`config.mk`:
```
export PLATFORM = ihp-sg13g2
export DESIGN_NAME = alu_div8_seq
export DESIGN_NICKNAME = d
export VERILOG_FILES = /design/src/rtl/alu_pkg.sv /design/src/rtl/div_trial_sub.sv /design/src/rtl/alu_div8_seq.sv
export SDC_FILE = /design/constraint.sdc
export NUM_CORES = 1
export LEC_CHECK = 0
export BUFFER_PORTS_ARGS = -buffer_cell sg13g2_buf_2
export CORE_MARGIN = 22
export CORE_UTILIZATION = 52
export DETAILED_ROUTE_END_ITERATION = 12
export PLACE_DENSITY_LB_ADDON = 0.12
export SYNTH_ARGS = -nofsm -noshare
export SYNTH_HDL_FRONTEND = slang
export SYNTH_SLANG_ARGS = --single-unit
export TNS_END_PERCENT = 50
```
`constraint.sdc`:
```
create_clock -name clk -period 1.4 [get_ports clk]
set_input_delay 0.28 -clock clk [delete_from_list [all_inputs] [get_ports clk]]
set_output_delay 0.28 -clock clk [all_outputs]
set_load 0.03 [all_outputs]
```
`src/rtl/alu_pkg.sv`:
```
// alu_pkg: shared ALU types and constants.
package alu_pkg;
    typedef enum logic [1:0] {IDLE, RUN, DONE} div_state_t;
    localparam int ALU_WIDTH = 8;
    localparam logic [31:0] DIV_BY_ZERO_Q = '1;
endpackage

```
`src/rtl/div_trial_sub.sv`:
```
// div_trial_sub: WIDTH+1-bit trial subtraction; borrow is the sign of the difference.
module div_trial_sub #(
    parameter int WIDTH = 8
) (
    input  logic [WIDTH:0] minuend,
    input  logic [WIDTH:0] subtrahend,
    output logic [WIDTH:0] diff,
    output logic           borrow
);
    assign diff   = minuend - subtrahend;
    assign borrow = diff[WIDTH];
endmodule

```
`src/rtl/alu_div8_seq.sv`:
```
// alu_div8_seq: sequential restoring divider, one trial subtraction per clock.
// Define SIGNED_DIV_EN for two's-complement operands with truncation toward zero.
module alu_div8_seq
    import alu_pkg::*;
#(
    parameter int WIDTH = ALU_WIDTH
) (
    input  logic             clk,
    input  logic             rst,
    input  logic             start,
    input  logic [WIDTH-1:0] dividend,
    input  logic [WIDTH-1:0] divisor,
    output logic             busy,
    output logic             done,
    output logic [WIDTH-1:0] quotient,
    output logic [WIDTH-1:0] remainder,
    output logic             div_by_zero,
    output logic             zero,
    output logic             overflow
);
    localparam int CNT_W = $clog2(WIDTH + 1);
    div_state_t state, next;
    logic [WIDTH:0] a, sh, diff, a_next;
    logic [WIDTH-1:0] q, m, q_next, q_fin, r_fin;
    logic [CNT_W-1:0] cnt;
    logic borrow, accept, last;
    assign accept = state == IDLE && start;
    assign last   = cnt == CNT_W'(1);
    assign busy   = state == RUN;
    assign done   = state == DONE;
    assign sh     = (a << 1) | (WIDTH + 1)'(q[WIDTH-1]);
    div_trial_sub #(.WIDTH(WIDTH)) u_sub (
        .minuend   (sh),
        .subtrahend({1'b0, m}),
        .diff      (diff),
        .borrow    (borrow)
    );
    assign a_next = borrow ? sh : diff;
    assign q_next = {q[WIDTH-2:0], ~borrow};
`ifdef SIGNED_DIV_EN
    logic sign_n, sign_d, ovf, ovf_fin;
    assign q_fin    = (sign_n ^ sign_d) ? -q_next : q_next;
    assign r_fin    = sign_n ? -a_next[WIDTH-1:0] : a_next[WIDTH-1:0];
    // A positive quotient with its MSB set only arises from -2^(W-1) / -1
    assign ovf_fin  = ~(sign_n ^ sign_d) & q_next[WIDTH-1];
    assign overflow = ovf;
`else
    assign q_fin    = q_next;
    assign r_fin    = a_next[WIDTH-1:0];
    assign overflow = 1'b0;
`endif
    always_ff @(posedge clk or posedge rst) begin
        if (rst) state <= IDLE;
        else     state <= next;
    end
    always_comb begin
        next = state;
        if (accept)                     next = divisor == '0 ? DONE : RUN;
        else if (state == RUN && last)  next = DONE;
        else if (state == DONE)         next = IDLE;
    end
    always_ff @(posedge clk or posedge rst) begin
        if (rst) begin
            a           <= '0;
            q           <= '0;
            m           <= '0;
            cnt         <= '0;
            quotient    <= '0;
            remainder   <= '0;
            div_by_zero <= 1'b0;
            zero        <= 1'b0;
`ifdef SIGNED_DIV_EN
            sign_n      <= 1'b0;
            sign_d      <= 1'b0;
            ovf         <= 1'b0;
`endif
        end else if (accept) begin
            a   <= '0;
            cnt <= CNT_W'(WIDTH);
`ifdef SIGNED_DIV_EN
            q      <= dividend[WIDTH-1] ? -dividend : dividend;
            m      <= divisor[WIDTH-1] ? -divisor : divisor;
            sign_n <= dividend[WIDTH-1];
            sign_d <= divisor[WIDTH-1];
`else
            q <= dividend;
            m <= divisor;
`endif
            if (divisor == '0) begin
                quotient    <= DIV_BY_ZERO_Q[WIDTH-1:0];
                remainder   <= dividend;
                div_by_zero <= 1'b1;
                zero        <= 1'b0;
`ifdef SIGNED_DIV_EN
                ovf         <= 1'b0;
`endif
            end
        end else if (state == RUN) begin
            a   <= a_next;
            q   <= q_next;
            cnt <= cnt - 1'b1;
            if (last) begin
                quotient    <= q_fin;
                remainder   <= r_fin;
                div_by_zero <= 1'b0;
                zero        <= q_fin == '0;
`ifdef SIGNED_DIV_EN
                ovf         <= ovf_fin;
`endif
            end
        end
    end
endmodule

```
# Yosys cells after proc, flatten, opt, wreduce, memory -nomap -nowiden

Index checks and enable logic that the tools add are counted.
W data, S select, Z words.

Add/sub/neg operators: 2
Eq/ne operators: 4
Muxes and demuxes: 27
Bitwise logic cells: 2
Reduce and logical (&&, ||, !) cells: 9

Operators by type and width:

| kind                  | number |
|---|---|
| $mux W8               | 13 |
| $logic_not A8 Y1      | 2 |
| $or A9 B1 Y9          | 1 |
| $sub A9 B8 Y9         | 1 |
| $mux W1               | 8 |
| $mux W2               | 4 |
| $mux W4               | 2 |
| $eq A4 B1 Y1 const B  | 1 |
| $reduce_bool A2 Y1    | 2 |
| $sub A4 B1 Y4 const B | 1 |
| $reduce_and A3 Y1     | 1 |
| $reduce_bool A3 Y1    | 1 |
| $eq A2 B1 Y1 const B  | 1 |
| $eq A2 B2 Y1 const B  | 1 |
| $logic_and A1 B1 Y1   | 2 |
| $logic_not A2 Y1      | 1 |
| $ne A2 B1 Y1 const B  | 1 |
| $not A1 Y1            | 1 |

Flip-flop bits (word level): 48
Input port bits: 19
Output and inout port bits: 21
Word-level logic and storage cells: 53

# Logic depth before layout (Yosys ltp)

Gate-level depths: netlist (run 1).

Depth after elaboration: 7
Depth in mapped cells: 9

# Hierarchy

Synthesis (run 1) repeated with hierarchy kept, for this count alone.

Cells, all modules: 270
Area, all modules: 4715.2 µm²

Modules (own cells, without submodules):

| module        | times used | cells each | area each (µm²) | sequential area each (µm²) |
|---|---|---|---|---|
| alu_div8_seq  | 1          | 203        | 4049.4          | 2351.5 |
| div_trial_sub | 1          | 67         | 665.9           | 0.0 |

# Worst setup path before layout (run 1)

No wires, ideal clock.

Path type: reg-to-reg
From: register m[1]
To: register remainder[5]
Setup time: 0.135 ns
Arrival: 1.380 ns
Slack: -0.115 ns
Stages on the path, launching flop included: 9
Path buffers: 0
Clock period less this slack: 1.515 ns
Cell sequence: dfrbpq_1 -> nand2b_1 -> a221oi_1 -> o21ai_1 -> a21o_1 -> a221oi_1 -> nor3_2 -> and4_1 -> nor4_2

Longest elaborated chain between the ends: 5

RTL lines:

| element                  | line                | text |
|---|---|---|
| start: declaration       | alu_div8_seq.sv:24  | `logic [WIDTH-1:0] q, m, q_next, q_fin, r_fin;` |
| start signal: assignment | alu_div8_seq.sv:87  | `m <= divisor;` |
| $sub A9 B8 Y9            | div_trial_sub.sv:10 | `assign diff = minuend - subtrahend;` |
| $mux W8                  | alu_div8_seq.sv:38  | `assign a_next = borrow ? sh : diff;` |
| $mux W8                  | alu_div8_seq.sv:102 | `if (last) begin` |
| $mux W8                  | alu_div8_seq.sv:98  | `end else if (state == RUN) begin` |
| $mux W8                  | alu_div8_seq.sv:77  | `end else if (accept) begin` |
| end signal: assignment   | alu_div8_seq.sv:91  | `remainder <= dividend;` |
| end signal: assignment   | alu_div8_seq.sv:104 | `remainder <= r_fin;` |
| end: declaration         | alu_div8_seq.sv:16  | `output logic [WIDTH-1:0] remainder,` |

No other way between the ends. The select of a mux whose other input is x is not followed.
A chain may end at the register's enable or synchronous reset.

# Worst setup path after layout (run 1)

Ends and elaborated chain as after synthesis.

==> flow_metrics.env, run 1 <==
export IMPL_seq_area_frac_synth_pct=50.0
export IMPL_grt_max_degree=9
export IMPL_setup_ws_ns=-0.192
export IMPL_path_buf_inv=3
export IMPL_dp_slack_ns=-0.194
export IMPL_crit_family="compound AO/OA/AOI/OAI gates"
export IMPL_syn_area_um2=4700
export IMPL_avgSynthCellArea_um2=15.8
export IMPL_cts_tree="done"
export IMPL_area_delta_synth_final_pct=24.1
export IMPL_clk_latency_ns=0.24
export IMPL_max_freq_mhz=628
export IMPL_use_metal3_pct=11.4
export IMPL_layout_cells_most_common_list="buf_1, nand2_1, dfrbpq_1"
export IMPL_grt_pass1_vias=2488
export IMPL_portBuffers=38
export IMPL_grt_metal2_usage_pct=16.7
export IMPL_drt_iter0_markers=92
export IMPL_power_leakage_nw=204
export IMPL_power_density_nw_per_um2=1130
export IMPL_ys_ff_latch=48
export IMPL_finalHoldViolCount=0
export IMPL_slowest_stage="dfrbpq_2"
export IMPL_crit_required_ns=1.50
export IMPL_rsz0062_at_grt="true"
export IMPL_cts_hold_buf=0
export IMPL_vias_per_cell=5.78
export IMPL_metal4_usage_pct=0
export IMPL_critPathKind="flip-flop to flip-flop"
export IMPL_diodes=0
export IMPL_drv_cap=0
export IMPL_clkTransAtPathRegs_ns=0.05
export IMPL_antenna_found_initial=0
export IMPL_numCtsBuffers=9
export IMPL_finalCritPeriodShare_pct=114
export IMPL_vias=2400
export IMPL_hp_class="input pin to flip-flop"
export IMPL_finalSetupViolations=19
export IMPL_pin_count=40
export IMPL_ant_nets=0
export IMPL_clock_skew_final_ns=0.00534
export IMPL_grt_ovfl_total=0
export IMPL_die_area_um2=19300
export IMPL_outcome="finished with violations"
export IMPL_worst_slew_pin_slew_ns=0.469
export IMPL_drcViolationCount=0
export IMPL_layout_commonest_cell="buf_1"
export IMPL_grt_pass1_wl_um=15000
export IMPL_grt_usage_pct=6.86
export IMPL_yosys_warnings=1
export IMPL_violations="negative setup slack"
export IMPL_cp_cell_sequence="nand2b_1 > a221oi_1 > buf_2 > o21ai_1 > a21o_1 > a221oi_1 > buf_2 > nor3_2 > buf_8 > and4_1 > nor4_2"
export IMPL_finalPower_mw=6.61
export IMPL_wl_per_cell_um=23.0
export IMPL_hpwl_um=7520
export IMPL_routabilityCongestion=0.492
export IMPL_drv_slew=0
export IMPL_nNetsFinal=429
export IMPL_grt_busiest_layer="Metal2"
export IMPL_htreeDepth=3
export IMPL_cts_root_buf="buf_4"
export IMPL_drv_fanout=0
export IMPL_ys_flop_type="dfrbpq_1"
export IMPL_clk_path_buf_depth=2
export IMPL_design_core_area_um2=8580
export IMPL_die_x_um=139
export IMPL_drive_gt1_share_pct=18.3
export IMPL_die_h_um=139
export IMPL_fin_util_pct=68.0
export IMPL_drt_wl_total_um=9560
export IMPL_cp_max_fo=7
export IMPL_clkSinkCount=48
export IMPL_cp_start_kind="flip-flop"
export IMPL_slew_headroom_pct=81.3
export IMPL_ir_drop_mv=13.0
export IMPL_crit_arrival_ns=1.70
export IMPL_synthDistinctLibCells=31
export IMPL_syn_nets=317
export IMPL_tapcell_inserted=0
export IMPL_endpoint_kind="flip-flop"
export IMPL_rows=24
export IMPL_initial_utilization_pct=54.8
export IMPL_drtPass1Iterations=4
export IMPL_synth_cells=298
export IMPL_finalWorstPathRequiredPeriod_ns=1.59
export IMPL_max_stage_delay_ns=0.20
==> path summary, 6_finish.rpt <==
check / startpoint / to / slack, ns / cells past startpoint
hold reg to reg: quotient[7]$_DFFE_PP0P_ / quotient[7]$_DFFE_PP0P_ / 0.29 / 2
setup reg to reg: m[1]$_DFFE_PP0P_ / remainder[5]$_DFFE_PP0P_ / -0.19 / 11
min in group asynchronous: rst / cnt[0]$_DFFE_PP0P_ / 0.40 / 2
hold / removal: divisor[6] / m[6]$_DFFE_PP0P_ / 0.22 / 3
max in group asynchronous: rst / q[0]$_DFFE_PP0P_ / 0.70 / 4
setup / recovery: m[1]$_DFFE_PP0P_ / remainder[5]$_DFFE_PP0P_ / -0.19 / 11
==> cell families (layout without fill, tap and decap cells) <==
kind of cell / after synthesis / after routing / synth area share (%)
AO/OA/AOI/OAI: 71 / 71 / 15.2
XOR/XNOR: 11 / 11 / 3.40
buffers and inverters: 31 / 148 / 4.48
flip-flops: 48 / 48 / 50.0
multiplexers: 6 / 6 / 2.36
other: 1 / 1 / 0.154
AND/OR/NAND/NOR: 130 / 130 / 24.4
==> registers in the layout, summed over array words and instances, names as in the netlist <==
register / flops
m: 8
state: 2
div_by_zero: 1
q: 8
cnt: 4
quotient: 8
zero: 1
a: 8
remainder: 8
==> layout make-up <==
class / count / area [µm²]
Clock buffer: 16 / 181
Fill cell: 428 / 2750
Inverter: 17 / 92.5
Multi-Input combinational cell: 218 / 2210
Sequential cell: 48 / 2360
Tie cell: 1 / 7.26
Timing Repair Buffer: 115 / 980
==> where the power goes <==
| group | switching (mW) | total (mW) | internal [mW] |
|---|---|---|---|
| sequential | 0.305 | 3.05 | 2.75 |
| clock | 0.328 | 0.621 | 0.293 |
| combinational | 1.62 | 2.93 | 1.32 |
==> cells in the mapped netlist (2+ instances only) <==
library cell | number | share of area (%)
and2_1 | 6 | 1.2
o21ai_1 | 30 | 5.8
buf_1 | 13 | 2.0
or3_1 | 4 | 1.1
nor4_1 | 11 | 2.5
a22oi_1 | 7 | 1.6
a21oi_1 | 20 | 3.9
a221oi_1 | 4 | 1.2
nand2b_1 | 7 | 1.4
nor2_1 | 13 | 2.0
nand3_1 | 12 | 2.3
xnor2_1 | 8 | 2.5
nor3_1 | 11 | 2.1
mux2_1 | 5 | 1.9
and3_1 | 2 | 0.54
dfrbpq_1 | 48 | 50
xor2_1 | 3 | 0.93
inv_1 | 17 | 2.0
nor2b_1 | 5 | 0.97
a21o_1 | 10 | 2.7
nand2_1 | 51 | 7.9
or2_1 | 2 | 0.39
==> worst min-delay path, delay by kind of cell <==
family / cells / cell delay [ns]
buffers and inverters: 1 / 0.06
and+or+nand+nor: 1 / 0.04
AOI/OAI and AO/OA: 1 / 0.04
==> routing by layer <==
metal,up-vias,wire [µm],share of wire [%]
Metal1,1300,-,-
Metal2,1073,4950,52
Metal3,27,4490,47
Metal4,0,117,1.2
Metal5,-,0,0
==> through the flow <==
| stage | hold WS, ns | cell area [µm²] | std cells | TNS, ns |
|---|---|---|---|---|
| finish | 0.216 | 5830 | 415 | -2.70 |
| global route | 0.203 | 5830 | 415 | -4.93 |
| CTS | 0.208 | 5740 | 413 | -2.10 |
| detailed placement | 0.277 | 5490 | 392 | -2.53 |
| global placement | 0.278 | 5490 | 392 | -1.55 |
| floorplan | 0.281 | 4700 | 298 | -0.965 |
==> timing repair <==
item                                    in CTS  in global routing
endpoints found under the setup margin      17                 19
pin swaps                                   11                 13
hold endpoints to repair                     0                  0
setup buffers                                5                  2
gates resized for setup                      4                  8
(Power assumes the default switching activity.)
==> run 2: changes to the inputs <==
- CAP_MARGIN: unset -> 20
- CORE_ASPECT_RATIO: unset -> 0.8
- CORE_UTILIZATION: 52 -> 62
- clock period: 1.4 -> 1.9 ns (I/O delays scaled with it)
==> run 2 against run 1 <==
Against the previous run:
- the flow now finishes without violations
- non-clock buffer count down 47
- critical path depth fell by 2
- sequential share of layout area grew 4.0 points
- maximum frequency is 9.0% lower
- via count fell by 5.5%
- clock power decreased by 38%
- wire length down 0.92%
- clock-buffer cell count is 7 lower
- global-route usage increased by 0.98 points
- die area shrank 11%
- final cell count down 13%
==> flow_metrics.env, run 2 (synthesis results as in run 1) <==
export IMPL_outcome="finished, final reports clean"
export IMPL_hpwl_um=7590
export IMPL_max_freq_mhz=572
export IMPL_route_metal3_wl_um=4350
export IMPL_power_leakage_nw=150
export IMPL_power_density_nw_per_um2=844
export IMPL_setup_tns_ns=0
export IMPL_finalHoldViolCount=0
export IMPL_drive_gt1_share_pct=16.3
export IMPL_tapcell_inserted=0
export IMPL_dp_slack_ns=0.152
export IMPL_portBuffers=38
export IMPL_cp_cell_sequence="nand2b_1 > a221oi_1 > o21ai_1 > nand2_1 > a221oi_1 > buf_1 > nor4_1 > xnor2_1 > a22oi_1"
export IMPL_grt_pass1_vias=2360
export IMPL_clock_skew_final_ns=0.00513
export IMPL_setup_ws_ns=0.151
export IMPL_layout_commonest_cell="nand2_1"
export IMPL_cp_start_kind="flip-flop"
export IMPL_numCtsBuffers=9
export IMPL_clk_path_buf_depth=2
export IMPL_die_h_um=122
export IMPL_vias_per_cell=6.29
export IMPL_wl_metal2_um=4840
export IMPL_metal4WireLength_um=283
export IMPL_max_stage_delay_ns=0.23
export IMPL_initial_utilization_pct=64.1
export IMPL_cts_tree="done"
export IMPL_cts_hold_buf=0
export IMPL_critPathKind="flip-flop to flip-flop"
export IMPL_ir_drop_mv=6.78
export IMPL_grt_max_degree=9
export IMPL_ant_nets=0
export IMPL_die_area_um2=17200
export IMPL_drt_wl_total_um=9470
export IMPL_clkSinkCount=48
export IMPL_drtPass1Iterations=4
export IMPL_cp_max_fo=5
export IMPL_design_core_area_um2=7330
export IMPL_diodes=0
export IMPL_rows=20
export IMPL_finalSetupViolations=0
export IMPL_grt_usage_pct=7.84
export IMPL_routabilityCongestion=0.487
export IMPL_fillers=372
export IMPL_htreeDepth=3
export IMPL_nNetsFinal=382
export IMPL_crit_arrival_ns=1.86
export IMPL_drt_iter0_markers=116
export IMPL_r2r_slack_ns=0.15
export IMPL_crit_family="compound AO/OA/AOI/OAI gates"
export IMPL_path_buf_inv=1
export IMPL_clkTransAtPathRegs_ns=0.04
export IMPL_die_x_um=141
export IMPL_cp_common_cell="a221oi_1"
export IMPL_hp_class="flip-flop to flip-flop"
export IMPL_wl_per_cell_um=26.2
export IMPL_endpoint_kind="flip-flop"
export IMPL_stdcell_count=361
export IMPL_dp_cells=350
export IMPL_area_delta_synth_final_pct=12.7
export IMPL_crit_required_ns=2.01
export IMPL_drv_slew=0
export IMPL_pin_count=40
export IMPL_layout_cells_most_common_list="nand2_1, dfrbpq_1, buf_2"
export IMPL_grt_pass1_wl_um=14900
export IMPL_vias=2269
export IMPL_drv_fanout=0
export IMPL_rsz0062_at_grt="false"
export IMPL_worst_slew_pin_slew_ns=0.444
export IMPL_antenna_found_initial=0
export IMPL_slowest_stage="a221oi_1"
export IMPL_drv_cap=0
export IMPL_slew_headroom_pct=82.3
export IMPL_cts_root_buf="buf_4"
export IMPL_finalCritPeriodShare_pct=92.1
export IMPL_drcViolationCount=0
export IMPL_clk_latency_ns=0.23
export IMPL_finalWorstPathRequiredPeriod_ns=1.75
export IMPL_grt_ovfl_total=0
==> run 2: cell type report <==
| class | count | area (µm²) | share of cell area, % |
|---|---|---|---|
| tie | 1 | 7.26 | 0.137 |
| inverter | 17 | 92.5 | 1.75 |
| timing repair buffer | 68 | 573 | 10.8 |
| sequential | 48 | 2350 | 44.4 |
| clock buffer | 9 | 131 | 2.47 |
| multi-input combinational | 218 | 2140 | 40.4 |
==> run 2: per-layer routing <==
layer   vias to the layer above  global-route usage, %  part of all wire (%)
Metal3                       51                   13.0                    46
Metal2                     1021                   18.9                    51
Metal5                        -                      0                     0
Metal1                     1197                      -                     -
Metal4                        0                  0.282                   3.0
==> run 2: worst register-to-register path: stages, from the launching register on <==
cell and delay, ns:
dfrbpq_1 0.21, nand2b_1 0.12, a221oi_1 0.23, o21ai_1 0.18, nand2_1 0.11, a221oi_1 0.13
buf_1 0.16, nor4_1 0.22, xnor2_1 0.17, a22oi_1 0.09
==> run 2: worst paths after layout <==
path / start / endpoint / cells past startpoint
setup reg to reg: m[1]$_DFFE_PP0P_ / remainder[1]$_DFFE_PP0P_ / 9
setup / recovery: m[1]$_DFFE_PP0P_ / remainder[1]$_DFFE_PP0P_ / 9
hold / removal: quotient[7]$_DFFE_PP0P_ / quotient[7]$_DFFE_PP0P_ / 2
max in group asynchronous: rst / a[4]$_DFFE_PP0P_ / 4
min in group asynchronous: rst / q[4]$_DFFE_PP0P_ / 2
hold reg to reg: quotient[7]$_DFFE_PP0P_ / quotient[7]$_DFFE_PP0P_ / 2
==> run 2: stage by stage <==
step           util, %  cell area (µm²)  hold slack (ns)  power, mW
2_1_floorplan        -             4700            0.281       3.54
3_3_place_gp      70.1             5140            0.280       4.00
3_5_place_dp      70.1             5140            0.282       4.06
4_1_cts           71.9             5270            0.295       4.45
5_1_grt           72.3             5300            0.296       4.73
6_report          72.3             5300            0.290       4.47
==> run 2: repair_timing <==
action                     in CTS  in global routing
setup buffers                   0                  2
setup endpoints to repair       0                 10
gates resized for setup         0                  2
==> run 2: report_power, final <==
| group | total (mW) | internal (mW) | switching, mW |
|---|---|---|---|
| Sequential | 2.28 | 2.02 | 0.257 |
| Clock | 0.382 | 0.174 | 0.208 |
| Combinational | 1.81 | 0.737 | 1.07 |
| Total | 4.47 | 2.93 | 1.53 |
==> run 3: changes to the inputs <==
- GPL_TIMING_DRIVEN: unset -> 0
==> run 3 against run 2 <==
Against the previous run:
- critical path depth unchanged
- clock skew increased by 0.0018 ns
- worst hold slack better by 0.0021 ns
- worst setup slack gained 0.0055 ns
- utilization rose by 0.57 points
- critical path type unchanged
- largest cell class unchanged
==> flow_metrics.env, run 3 (synthesis results as in run 1) <==
export IMPL_outcome="finished, final reports clean"
export IMPL_diodes=0
export IMPL_cp_common_cell="a221oi_1"
export IMPL_grt_pass1_wl_um=15000
export IMPL_initial_utilization_pct=64.1
export IMPL_power_leakage_nw=155
export IMPL_drtPass1Iterations=4
export IMPL_metal4_usage_pct=0.226
export IMPL_area_delta_synth_final_pct=13.6
export IMPL_rows=20
export IMPL_design_core_area_um2=7330
export IMPL_die_x_um=141
export IMPL_max_stage_delay_ns=0.23
export IMPL_finalHoldViolCount=0
export IMPL_clk_path_buf_depth=2
export IMPL_finalCritPeriodShare_pct=91.8
export IMPL_cts_hold_buf=0
export IMPL_tapcell_inserted=0
export IMPL_numCtsBuffers=9
export IMPL_power_density_nw_per_um2=840
export IMPL_grt_usage_pct=7.85
export IMPL_antenna_found_initial=0
export IMPL_drive_gt1_share_pct=15.0
export IMPL_cts_setup_buffers=0
export IMPL_path_buf_inv=1
export IMPL_metal4WireLength_um=424
export IMPL_endpoint_kind="flip-flop"
export IMPL_htreeDepth=3
export IMPL_finalSetupViolations=0
export IMPL_wl_per_cell_um=26.2
export IMPL_clkTransAtPathRegs_ns=0.05
export IMPL_nNetsFinal=388
export IMPL_wl_metal2_um=4570
export IMPL_cp_start_kind="flip-flop"
export IMPL_drt_wl_total_um=9600
export IMPL_grt_ovfl_total=0
export IMPL_drv_cap=0
export IMPL_clk_latency_ns=0.22
export IMPL_die_h_um=122
export IMPL_critPathKind="flip-flop to flip-flop"
export IMPL_cts_tree="done"
export IMPL_drv_slew=0
export IMPL_finalWorstPathRequiredPeriod_ns=1.74
export IMPL_vias=2386
export IMPL_hp_class="flip-flop to flip-flop"
export IMPL_route_metal3_wl_um=4540
export IMPL_grt_metal2_usage_pct=18.5
export IMPL_slowest_stage="nor3_2"
export IMPL_max_freq_mhz=573
export IMPL_layout_cells_most_common_list="nand2_1, dfrbpq_1, buf_2"
export IMPL_rsz0062_at_grt="false"
export IMPL_setup_tns_ns=0
export IMPL_layout_commonest_cell="nand2_1"
export IMPL_drcViolationCount=0
export IMPL_grt_busiest_layer="Metal2"
export IMPL_cp_cell_sequence="nand2b_1 > a221oi_1 > o21ai_1 > nand2_1 > a221oi_1 > buf_2 > nor3_2 > a21oi_1 > nor4_2"
export IMPL_ant_nets=0
export IMPL_fillers=338
export IMPL_cp_max_fo=7
export IMPL_drt_iter0_markers=150
export IMPL_worst_slew_pin_slew_ns=0.329
export IMPL_clock_skew_final_ns=0.00696
export IMPL_grt_max_degree=9
export IMPL_clkSinkCount=48
export IMPL_crit_family="compound AO/OA/AOI/OAI gates"
export IMPL_placed_area_um2=5190
export IMPL_cts_resized=0
export IMPL_hpwl_um=7520
export IMPL_crit_arrival_ns=1.84
export IMPL_pin_count=40
export IMPL_routabilityCongestion=0.472
export IMPL_ir_drop_mv=7.57
export IMPL_use_metal3_pct=13.4
export IMPL_vias_per_cell=6.50
export IMPL_crit_required_ns=1.99
export IMPL_finalPower_mw=4.49
export IMPL_die_area_um2=17200
export IMPL_cts_root_buf="buf_4"
export IMPL_final_cell_area_um2=5340
export IMPL_portBuffers=38
export IMPL_slew_headroom_pct=86.9
export IMPL_grt_pass1_vias=2408
export IMPL_drv_fanout=0
run 3: worst register-to-register path, delay by kind of cell, from the launching register on:
kind	cells	stage delay, ns
compound gates	4	0.67
simple gates	4	0.61
flops	1	0.21
buf+inv	1	0.13
run 3: routing by layer:
metal	share of wire, %	vias up
Metal1	-	1211
Metal2	48	1106
Metal3	47	65
Metal4	4.4	4
Metal5	0.65	-
run 3: stage by stage:
step	util, %	setup WS, ns	hold WS (ns)	cells
global placement	68.8	0.0966	0.282	336
CTS	72.6	0.0570	0.297	365
global route	72.8	0.0105	0.300	367
detailed placement	70.8	0.0756	0.286	356
finish	72.8	0.156	0.292	367
floorplan	-	0.385	0.281	298
run 3: worst paths after layout:
check | from | end | slack (ns) | depth (start not counted)
setup / recovery | m[1]$_DFFE_PP0P_ | remainder[5]$_DFFE_PP0P_ | 0.16 | 9
hold / removal | quotient[7]$_DFFE_PP0P_ | quotient[7]$_DFFE_PP0P_ | 0.29 | 2
setup reg to reg | m[1]$_DFFE_PP0P_ | remainder[5]$_DFFE_PP0P_ | 0.16 | 9
hold reg to reg | quotient[7]$_DFFE_PP0P_ | quotient[7]$_DFFE_PP0P_ | 0.29 | 2
max in group asynchronous | rst | remainder[6]$_DFFE_PP0P_ | 0.81 | 5
min in group asynchronous | rst | zero$_DFFE_PP0P_ | 0.53 | 3
run 3: layout make-up:
cell class	count	area (µm²)	area share, %
flip-flops and latches	48	2350	44.1
multi-input cells	218	2130	39.9
clock buffers	9	131	2.45
tie cells	1	7.26	0.136
repair buffers	60	508	9.52
plain buffers	14	118	2.21
inverters	17	92.5	1.73
run 3: power by group:
| group | internal, mW | switching, mW |
|---|---|---|
| Clock | 0.174 | 0.210 |
| Sequential | 2.02 | 0.241 |
| Combinational | 0.761 | 1.08 |
